## config.mk

```make
export PLATFORM = ihp-sg13g2
export DESIGN_NAME = encoder_16x4_serial
export DESIGN_NICKNAME = d
export VERILOG_FILES = /design/src/rtl/encoder_16x4_serial_pkg.sv /design/src/rtl/encoder_16x4_serial_prio_enc16.sv /design/src/rtl/encoder_16x4_serial.sv
export SDC_FILE = /design/constraint.sdc
export NUM_CORES = 1
export LEC_CHECK = 0
export BUFFER_PORTS_ARGS = -buffer_cell sg13g2_buf_2
export CELL_PAD_IN_SITES_DETAIL_PLACEMENT = 1
export CELL_PAD_IN_SITES_GLOBAL_PLACEMENT = 1
export CORE_MARGIN = 22
export CORE_UTILIZATION = 50
export DETAILED_ROUTE_END_ITERATION = 8
export PLACE_DENSITY_LB_ADDON = 0.1
export SYNTH_ARGS = -nofsm -noshare
export SYNTH_HDL_FRONTEND = slang
export SYNTH_HIERARCHICAL = 1
export SYNTH_SLANG_ARGS = --single-unit
```

## constraint.sdc

```tcl
create_clock -name clk -period 2.3 [get_ports clk]
set_input_delay 0.23 -clock clk [delete_from_list [all_inputs] [get_ports clk]]
set_output_delay 0.23 -clock clk [all_outputs]
set_load 0.02 [all_outputs]
```

## src/rtl/encoder_16x4_serial_pkg.sv

```systemverilog
// Shared types and widths for the serial 16-to-4 encoder.
// Holds the vector/index widths, FSM state type and a one-hot helper.
package encoder_pkg;

    localparam int VEC_W = 16;
    localparam int IDX_W = 4;

    typedef enum logic {
        IDLE = 1'b0,
        EMIT = 1'b1
    } state_t;

    function automatic logic single_bit(input logic [VEC_W-1:0] v);
        return (v != '0) && ((v & (v - VEC_W'(1))) == '0);
    endfunction

endpackage

```

## src/rtl/encoder_16x4_serial_prio_enc16.sv

```systemverilog
// Combinational 16-bit priority encoder with a rotating start point.
// Returns the first set bit at index >= start, wrapping 15 -> 0.
module prio_enc16
    import encoder_pkg::*;
(
    input  logic [VEC_W-1:0] vec,
    input  logic [IDX_W-1:0] start,
    output logic [IDX_W-1:0] idx,
    output logic             found
);

    logic [IDX_W-1:0] pos;

    // Scan from the far end back to start so the nearest hit wins.
    always_comb begin
        idx   = '0;
        found = 1'b0;
        pos   = '0;
        for (int k = VEC_W - 1; k >= 0; k--) begin
            pos = start + IDX_W'(k);
            if (vec[pos]) begin
                found = 1'b1;
                idx   = pos;
            end
        end
    end

endmodule

```

## src/rtl/encoder_16x4_serial.sv

```systemverilog
// Serial encoder: captures a multi-hot vector, emits one index per transfer.
// ENC_ROUND_ROBIN_EN selects a persistent rotating start pointer.
module encoder_16x4_serial
    import encoder_pkg::*;
(
    input  logic             clk,
    input  logic             rst,
    input  logic             in_valid,
    output logic             in_ready,
    input  logic [VEC_W-1:0] I,
    output logic             out_valid,
    input  logic             out_ready,
    output logic [IDX_W-1:0] Y,
    output logic             last,
    output logic             zero_err
);

    state_t           state_q;
    state_t           state_d;
    logic [VEC_W-1:0] pending_q;
    logic [VEC_W-1:0] pending_d;
    logic             zero_err_q;
    logic             zero_err_d;

    logic [IDX_W-1:0] start;
    logic [IDX_W-1:0] sel;
    logic             found;
    logic             accept;
    logic             xfer;
    logic             single;

    prio_enc16 u_prio (
        .vec   (pending_q),
        .start (start),
        .idx   (sel),
        .found (found)
    );

    assign in_ready  = (state_q == IDLE);
    assign out_valid = (state_q == EMIT);
    assign accept    = in_valid && in_ready;
    assign xfer      = out_valid && out_ready;
    assign single    = single_bit(pending_q);
    assign zero_err  = zero_err_q;

    always_comb begin
        Y    = '0;
        last = 1'b0;
        if (out_valid && found) begin
            Y    = sel;
            last = single;
        end
    end

`ifdef ENC_ROUND_ROBIN_EN
    logic [IDX_W-1:0] ptr_q;

    always_ff @(posedge clk) begin
        if (rst) begin
            ptr_q <= '0;
        end else if (xfer) begin
            ptr_q <= sel + IDX_W'(1);
        end
    end

    assign start = ptr_q;
`else
    assign start = '0;
`endif

    always_comb begin
        state_d    = state_q;
        pending_d  = pending_q;
        zero_err_d = 1'b0;
        unique case (state_q)
            IDLE: begin
                if (accept) begin
                    if (I == '0) begin
                        zero_err_d = 1'b1;
                    end else begin
                        pending_d = I;
                        state_d   = EMIT;
                    end
                end
            end
            EMIT: begin
                if (xfer) begin
                    pending_d = pending_q & ~(VEC_W'(1) << sel);
                    if (last) begin
                        state_d = IDLE;
                    end
                end
            end
            default: begin
                state_d   = IDLE;
                pending_d = '0;
            end
        endcase
    end

    always_ff @(posedge clk) begin
        if (rst) begin
            state_q    <= IDLE;
            pending_q  <= '0;
            zero_err_q <= 1'b0;
        end else begin
            state_q    <= state_d;
            pending_q  <= pending_d;
            zero_err_q <= zero_err_d;
        end
    end

endmodule

```

==> flow_metrics.py, run 1 <==
metrics = {
    "timing": {
        "layout_min_cycle_time_ns": 2.202,
        "slew_headroom": 0.8806,
        "fin_skew_ns": 0.002838,
        "setup_viol_count_final": 0,
        "worst_pin_slew_ns": 0.2994,
        "post-route-period-util": 0.9572,
        "hold_violations": 0,
        "drv_fanout": 0,
        "final_max_slew_viol_count": 0,
        "fmax_ghz": 0.4542,
    },
    "flow_run": {
        "cap_viol_max_count": 0,
    },
    "floorplanning": {
        "initial_core_util": 0.5147,
        "tap_cells": 0,
        "die_y_um": 160.2,
        "core_um2": 13120,
        "die_w_um": 160.2,
        "fp-row-count": 30,
        "dieArea_um2": 25660,
        "boundaryPins": 28,
    },
    "power": {
        "power_leakage_nw": 344.5,
        "powerDensity_nw_per_um2": 229.0,
        "ir_worst_vdd_mv": 2.059,
        "design_power_total_w": 0.001628,
    },
    "placed_design": {
        "dp_hpwl_um": 14010,
        "gp_congestion": 0.5056,
        "place_area_um2": 6829,
        "dpl.cell_count": 536,
        "portBuffers": 27,
    },
    "synthesis": {
        "yosysSeqAreaShare": 0.1306,
        "ys_warn_count": 4,
        "synth.distinct_cells": 40,
        "post_synth.cell_area_avg_um2": 13.81,
        "netlist_area_um2": 6751,
        "post-synth-top-area-cell": "mux4_1",
        "synth-main-ff-cell": "dfrbpq_1",
        "yosys-top-cells-area": "mux4_1, dfrbpq_1, mux2_1",
        "synth_seq_cells": 18,
        "synth_cells": 489,
        "synth_top_area_share": 0.1806,
    },
    "final_layout": {
        "final_cell_mix": "nand2_1, buf_1, a21oi_1",
        "final_util": 0.5420,
        "final_cells": 563,
        "syn_to_final_growth_pct": 5.321,
        "antennaDiodeCount": 0,
        "finalNetCount": 583,
        "layout-drive-gt1-share": 0.1012,
        "multi_input_comb_area_um2": 5104,
        "nFillCells": 978,
        "stdcell_area_um2": 7111,
        "seq_area_um2": 885.4,
    },
    "global_routing": {
        "grt_max_degree": 45,
        "grt_overflow": 0,
        "grt_use_total": 0.09132,
        "grt_pass1_wl_um": 27370,
        "antenna_found_initial": 0,
        "grt_pass1_vias": 3927,
    },
    "critical_path": {
        "startpoint_type": "flop",
        "cp_max_fo": 5,
        "end_kind": "primary output",
        "critical_path_class": "reg2out",
        "required_ns": 2.07,
        "arrival_ns": 1.97,
    },
    "route": {
        "postRouteAntennaNets": 0,
        "wire_per_inst_um": 31.55,
        "viasPerCell": 7.307,
        "drt_iter0_drc": 383,
        "drc": 0,
        "firstDrtPassIters": 5,
        "routed_wl_um": 17760,
        "vias": 4114,
    },
    "outcome": {
        "outcome": "completed",
    },
    "cts": {
        "cts_buffers": 5,
        "cts.htree.levels": 2,
        "clkSinkCount": 18,
        "cts_tree": "built",
        "clockRootBuffer": "buf_4",
        "clkLatencyLatePin_ns": 0.19,
        "cts.path.max_buffers": 2,
        "clk_pin_slew_ns": 0.04,
    },
    "min_path": {
        "hold_class": "in2reg",
    },
}
## sequential cells by signal, indices dropped and copies added (netlist names)
signal	count
pending_q	16
out_valid	1
zero_err	1
## stage by stage
| stage | TNS [ns] | setup WS, ns | hold WS (ns) |
|---|---|---|---|
| after floorplan | 0 | 0.2141 | 0.3068 |
| after global placement | 0 | 0.1524 | 0.3071 |
| after detailed placement | 0 | 0.08103 | 0.3429 |
| after CTS | 0 | 0.004809 | 0.1875 |
| after global routing | -0.01718 | -0.007258 | 0.1876 |
| final | 0 | 0.09845 | 0.1923 |
## worst paths after layout
path	start	end	slack, ns	cells after the start
setup / recovery	pending_q[12]	Y[1]	0.1	12
hold / removal	rst	pending_q[10]	0.19	2
setup reg to reg	pending_q[0]	pending_q[3]	0.14	13
hold reg to reg	pending_q[5]	pending_q[5]	0.35	2
## area by class of cell
| type | count | share of cell area |
|---|---|---|
| repair buffers | 86 | 0.09620 |
| clock buffers | 5 | 0.01021 |
| multi-input cells | 395 | 0.7178 |
| clock inverters | 2 | 0.001531 |
| inverters | 34 | 0.02628 |
| flip-flops and latches | 18 | 0.1245 |
| tie cells | 23 | 0.02348 |
## kinds of logic after synthesis
kind of cell,after synthesis,share of synthesized area
AND/OR/NAND/NOR,194,0.2529
AO/OA/AOI/OAI,110,0.1652
multiplexers,78,0.3042
buffers and inverters,74,0.1169
flip-flops,18,0.1306
XOR/XNOR,13,0.02795
other,2,0.002150
## cells in the mapped netlist, types with 2 or more instances
master	n
mux2_1	46
inv_1	33
nor4_1	12
nand2_1	53
a22oi_1	11
and2_1	13
buf_2	10
or2_1	7
buf_8	6
and4_1	2
nand3_1	24
mux4_1	32
a21oi_1	46
nand4_1	7
xnor2_1	12
buf_16	4
nor3_1	9
or3_1	3
o21ai_1	32
buf_4	6
nand2b_1	11
nor2b_1	10
nor2_1	33
or4_1	2
buf_1	14
a21o_1	9
a221oi_1	10
and3_1	3
dfrbpq_1	18
## per-layer routing
layer	part of all wire	global-route usage	up-vias	wire [um]
Metal1	-	-	1946	-
Metal2	0.55	0.2634	1989	9800
Metal3	0.38	0.1162	177	6818
Metal4	0.064	0.004606	2	1132
Metal5	0.00062	0	-	11
## report_power, final
| part | internal, W | switching (W) |
|---|---|---|
| combinational | 0.000432 | 0.000559 |
| sequential | 0.000456 | 0.0000185 |
| clock | 0.0000826 | 0.0000803 |
## critical path: stages, from the launching register on
cell and delay, ns:
dfrbpq_1 0.22, mux4_1 0.22, mux2_1 0.14, mux2_2 0.18
or3_1 0.19, or3_1 0.16, nand4_1 0.05, nand2_1 0.05
a221oi_1 0.15, buf_2 0.12, buf_2 0.10, and2_1 0.10
buf_2 0.10
## timing repair
action                                  4_1_cts  5_1_grt
endpoints found under the hold margin         0        0
cloned                                        0        0
hold buffers                                  0        0
resized for setup                             1       13
setup buffers                                 4       16
pin swaps                                     2        5
endpoints found under the setup margin        3       19
Note: power is estimated with default switching activity, not from simulation.
==> run 2, diff against run 1 <==
- BUFFER_PORTS_ARGS: -buffer_cell sg13g2_buf_2 -> default
- CORE_UTILIZATION: 50 -> 52
- DONT_BUFFER_PORTS: default -> 1
- SKIP_CTS_REPAIR_TIMING: default -> 1
==> run 2 against run 1 <==
Net effect:
- design area is 4.7% lower
- combinational power is 3.1% lower
- sequential share of layout area is 0.56 points higher
- clock skew is 0.0061 ns higher
- die area is 2.8% lower
- count of clock-buffer cells in the layout stayed put
- critical path depth is 1 lower
- sequential power hardly changed
- global-route usage is 0.45 points higher
- via count is 3.9% lower
- critical path type unchanged
- critical endpoint is now last
==> flow_metrics.py, run 2 (synthesis gave the netlist of run 1 again) <==
metrics = {
    "cts": {
        "clockRootBuffer": "buf_4",
        "clk_pin_slew_ns": 0.05,
        "clkSinkCount": 18,
        "cts.path.max_buffers": 2,
        "cts_buffers": 5,
        "cts_tree": "built",
        "cts.htree.levels": 2,
        "clkLatencyLatePin_ns": 0.20,
    },
    "route": {
        "wl_metal4_um": 994,
        "metal2Wirelength_um": 9297,
        "vias": 3954,
        "postRouteAntennaNets": 0,
        "drc": 0,
        "metal3_length_um": 7370,
        "drt_iter0_drc": 310,
        "wire_per_inst_um": 33.73,
        "firstDrtPassIters": 4,
        "routed_wl_um": 17670,
        "viasPerCell": 7.546,
    },
    "global_routing": {
        "grt_max_degree": 45,
        "grt_pass1_wl_um": 26930,
        "grt_use_total": 0.09585,
        "grt_pass1_vias": 3884,
        "antenna_found_initial": 0,
        "grt_overflow": 0,
    },
    "critical_path": {
        "arrival_ns": 1.97,
        "end_kind": "primary output",
        "rr_worst_depth": 12,
        "crit_end": "last",
        "r2r_setup_slack_ns": 0.13,
        "startpoint_type": "flop",
        "r2r_end": "pending_q[6]",
        "critical_path_class": "reg2out",
        "required_ns": 2.07,
        "r2r_start": "pending_q[13]",
        "critPathLaunch": "pending_q[2]",
        "cp_max_fo": 5,
    },
    "timing": {
        "drv_fanout": 0,
        "slew_headroom": 0.8750,
        "fin_tns_setup_ns": 0,
        "layout_min_cycle_time_ns": 2.201,
        "setup_viol_count_final": 0,
        "hold_violations": 0,
        "fin_skew_ns": 0.008950,
        "worst_pin_slew_ns": 0.3134,
        "fmax_ghz": 0.4544,
        "final_max_slew_viol_count": 0,
        "post-route-period-util": 0.9568,
        "rsz0062_at_grt": "false",
    },
    "min_path": {
        "hold_class": "in2reg",
    },
    "final_layout": {
        "antennaDiodeCount": 0,
        "final_cell_mix": "nand2_1, a21oi_1, buf_1",
        "top_register": "pending_q",
        "layout_commonest_cell": "nand2_1",
        "stdcell_area_um2": 6777,
        "finalNetCount": 544,
        "largest_reg_flops": 16,
        "nFillCells": 934,
        "syn_to_final_growth_pct": 0.3762,
        "layout-drive-gt1-share": 0.04962,
    },
    "floorplanning": {
        "boundaryPins": 28,
        "die_w_um": 157.9,
        "core_um2": 12470,
        "fp-row-count": 29,
        "dieArea_um2": 24950,
        "tap_cells": 0,
        "initial_core_util": 0.5414,
        "die_y_um": 157.9,
    },
    "power": {
        "design_power_total_w": 0.001606,
        "ir_worst_vdd_mv": 3.791,
        "power_leakage_nw": 324.1,
        "powerDensity_nw_per_um2": 237.0,
    },
    "flow_run": {
        "cap_viol_max_count": 0,
    },
    "placed_design": {
        "portBuffers": 0,
        "place_area_um2": 6548,
        "gp_congestion": 0.5156,
        "dp_hpwl_um": 13490,
    },
    "outcome": {
        "outcome": "completed",
    },
}
## run 2: cell count changes in the layout (fill, tap and decap cells not counted), moves of 2 or more
| cell | previous run | this run |
|---|---|---|
| buf_2 | 33 | 3 |
| buf_1 | 53 | 43 |
| dfrbpq_1 | 16 | 18 |
| dfrbpq_2 | 2 | 0 |
## run 2: worst min path at each step
stage / start / endpoint / slack [ns] / cells past startpoint
5_1_grt: rst / pending_q[8] / 0.09 / 1
4_1_cts: rst / pending_q[11] / 0.09 / 1
6_report: rst / pending_q[1] / 0.08 / 1
3_5_place_dp: rst / pending_q[11] / 0.29 / 1
3_3_place_gp: rst / pending_q[11] / 0.29 / 1
2_1_floorplan: pending_q[15] / pending_q[15] / 0.31 / 2
## run 2: critical path, stage by stage, from the launching register on
cell and delay [ns]:
dfrbpq_1 0.22, mux4_1 0.25, mux4_1 0.23, or2_2 0.12
nand2b_1 0.10, nor4_1 0.06, nand3_1 0.07, and2_2 0.15
nand4_1 0.15, a21oi_2 0.12, nand4_1 0.15, nor2_2 0.15
## run 2: stage by stage
stage               worst slack [ns]  instances  utilization  hold slack [ns]
detailed placement            0.1033        504       0.5251           0.2941
CTS                         -0.07080        511       0.5318          0.09061
global placement              0.1524        504       0.5251           0.2944
floorplan                     0.2141        510            -           0.3068
finish                       0.09945        524       0.5434          0.08330
global route                 0.01541        524       0.5434          0.08588
## run 2: layout make-up
class | count | area (um^2) | share of cell area
Inverter | 34 | 186.9 | 0.02758
Clock buffer | 5 | 72.58 | 0.01071
Multi-Input combinational cell | 395 | 5095 | 0.7518
Timing Repair Buffer | 47 | 362.9 | 0.05355
Tie cell | 23 | 166.9 | 0.02463
Clock inverter | 2 | 10.89 | 0.001606
Sequential cell | 18 | 881.8 | 0.1301
## run 2: per-layer routing
metal,share of wire,track usage,up-vias
Metal3,0.42,0.1350,144
Metal4,0.056,0.004884,3
Metal2,0.53,0.2594,1939
Metal5,0.00051,0,-
Metal1,-,-,1868
## run 2: where the power goes
group | switching (W) | total [W] | internal (W)
logic | 0.000544 | 0.000960 | 0.000415
registers | 0.0000182 | 0.000473 | 0.000455
clock network | 0.0000906 | 0.000174 | 0.0000829
total | 0.000653 | 0.00161 | 0.000953
==> run 3, diff against run 2 <==
- BUFFER_PORTS_ARGS: default -> -buffer_cell sg13g2_buf_2
- CORE_UTILIZATION: 52 -> 50
- DONT_BUFFER_PORTS: 1 -> default
==> run 3 against run 2 <==
Net effect:
- sequential power is essentially flat
- flip-flop and latch count is the same
- critical path depth grew 1
- non-clock buffer count grew 50
- cell count grew 9.5%
- count of clock-buffer cells in the layout is the same
- wire length grew 1.6%
- die area grew 2.9%
- global-route usage shrank 0.51 points
- critical endpoint is now Y[1]
- largest cell class unchanged
- largest power group unchanged
==> flow_metrics.py, run 3 (synthesis gave the netlist of run 1 again) <==
metrics = {
    "floorplanning": {
        "die_w_um": 160.2,
        "initial_core_util": 0.5147,
        "boundaryPins": 28,
        "fp-row-count": 30,
        "core_um2": 13120,
        "dieArea_um2": 25660,
        "tap_cells": 0,
        "die_y_um": 160.2,
    },
    "final_layout": {
        "syn_to_final_growth_pct": 6.530,
        "largest_reg_flops": 16,
        "nFillCells": 980,
        "top_register": "pending_q",
        "antennaDiodeCount": 0,
        "stdcell_area_um2": 7192,
        "final_cell_mix": "buf_1, nand2_1, a21oi_1",
        "final_cells": 574,
        "layout-drive-gt1-share": 0.09756,
        "layout_commonest_cell": "buf_1",
        "finalNetCount": 594,
    },
    "route": {
        "viasPerCell": 7.260,
        "routed_wl_um": 17960,
        "vias": 4167,
        "postRouteAntennaNets": 0,
        "wire_per_inst_um": 31.29,
        "drt_iter0_drc": 377,
        "drc": 0,
        "firstDrtPassIters": 5,
    },
    "power": {
        "design_power_total_w": 0.001634,
        "powerDensity_nw_per_um2": 227.2,
        "power_leakage_nw": 337.0,
        "ir_worst_vdd_mv": 2.151,
    },
    "min_path": {
        "hold_path_depth": 2,
        "hold_class": "in2reg",
        "hp-start": "rst",
        "hold_end": "pending_q[10]",
    },
    "global_routing": {
        "grt_max_degree": 45,
        "antenna_found_initial": 0,
        "grt_overflow": 0,
        "grt_pass1_vias": 3910,
        "grt_pass1_wl_um": 27270,
        "grt_use_total": 0.09078,
    },
    "placed_design": {
        "dpl.cell_count": 536,
        "portBuffers": 27,
        "gp_congestion": 0.5056,
        "place_area_um2": 6829,
        "dp_hpwl_um": 14010,
    },
    "flow_run": {
        "cap_viol_max_count": 0,
    },
    "timing": {
        "hold_ws_ns": 0.1908,
        "setup_viol_count_final": 0,
        "hold_violations": 0,
        "post-route-period-util": 0.9546,
        "layout_min_cycle_time_ns": 2.196,
        "worst_pin_slew_ns": 0.2976,
        "fin_skew_ns": 0.003479,
        "slew_headroom": 0.8813,
        "final_max_slew_viol_count": 0,
        "fmax_ghz": 0.4555,
        "drv_fanout": 0,
    },
    "cts": {
        "cts_tree": "built",
        "clk_pin_slew_ns": 0.04,
        "cts.path.max_buffers": 2,
        "clkLatencyLatePin_ns": 0.19,
        "cts_buffers": 5,
        "cts.htree.levels": 2,
        "clkSinkCount": 18,
        "clockRootBuffer": "buf_4",
    },
    "critical_path": {
        "crit_slowest_cell": "mux4_1",
        "cp_common_cell": "buf_2",
        "worstPathCellList": "mux4_1 -> mux2_1 -> mux2_1 -> or3_1 -> or3_1 -> nand4_1 -> nand2_1 -> a221oi_1 -> buf_2 -> buf_2 -> and2_1 -> buf_2",
        "slowest_delay_ns": 0.24,
        "cpLargestDelayFamily": "multiplexers",
        "required_ns": 2.07,
        "arrival_ns": 1.97,
        "critical_path_class": "reg2out",
        "r2r_end": "pending_q[6]",
        "end_kind": "primary output",
        "startpoint_type": "flop",
        "path_buf_inv": 3,
        "rr_worst_depth": 14,
        "cp_max_fo": 5,
        "r2r_setup_slack_ns": 0.12,
        "r2r_start": "pending_q[14]",
    },
    "outcome": {
        "outcome": "completed",
    },
}
-- run 3: worst max-delay path by stage --
stage	startpoint	endpoint	slack, ns	depth (start not counted)
3_3_place_gp	pending_q[7]	pending_q[1]	0.15	12
6_report	pending_q[14]	Y[1]	0.10	12
4_1_cts	pending_q[6]	Y[1]	-0.10	11
5_1_grt	pending_q[14]	pending_q[6]	-0.01	14
3_5_place_dp	pending_q[6]	pending_q[14]	0.08	12
2_1_floorplan	pending_q[13]	pending_q[14]	0.21	13
-- run 3: where the power goes --
| part | internal [W] | switching (W) |
|---|---|---|
| Combinational | 0.000434 | 0.000563 |
| Clock | 0.0000826 | 0.0000796 |
| Sequential | 0.000456 | 0.0000185 |
-- run 3: layout make-up --
| cell class | instances | area (um^2) | share of cell area |
|---|---|---|---|
| Multi-Input combinational cell | 395 | 5106 | 0.7099 |
| Sequential cell | 18 | 887.2 | 0.1234 |
| Timing Repair Buffer | 97 | 762.0 | 0.1060 |
| Inverter | 34 | 186.9 | 0.02598 |
| Tie cell | 23 | 166.9 | 0.02321 |
| Clock buffer | 5 | 72.58 | 0.01009 |
| Clock inverter | 2 | 10.89 | 0.001514 |
-- run 3: worst register-to-register path, stage by stage (launching register included) --
cell and delay [ns]:
dfrbpq_2 0.21, mux4_1 0.24, mux2_1 0.16, mux2_1 0.15
buf_1 0.13, nor3_1 0.15, a221oi_1 0.12, o21ai_1 0.06
a22oi_1 0.07, o21ai_1 0.15, buf_1 0.14, nor2b_1 0.20
a21oi_1 0.16, nand2_1 0.07, a21oi_1 0.06
-- run 3: stage by stage --
step / worst slack, ns / utilization / setup TNS, ns
finish: 0.1044 / 0.5483 / 0
global route: -0.01408 / 0.5483 / -0.04580
CTS: -0.1039 / 0.5270 / -0.2074
detailed placement: 0.08103 / 0.5206 / 0
global placement: 0.1524 / 0.5206 / 0
floorplan: 0.2141 / - / 0
-- run 3: layer usage --
layer / wire [um] / up-vias / global-route usage
Metal1: - / 1969 / -
Metal2: 9779 / 2022 / 0.2604
Metal3: 6909 / 176 / 0.1165
Metal4: 1270 / 0 / 0.004783
Metal5: 0 / - / 0
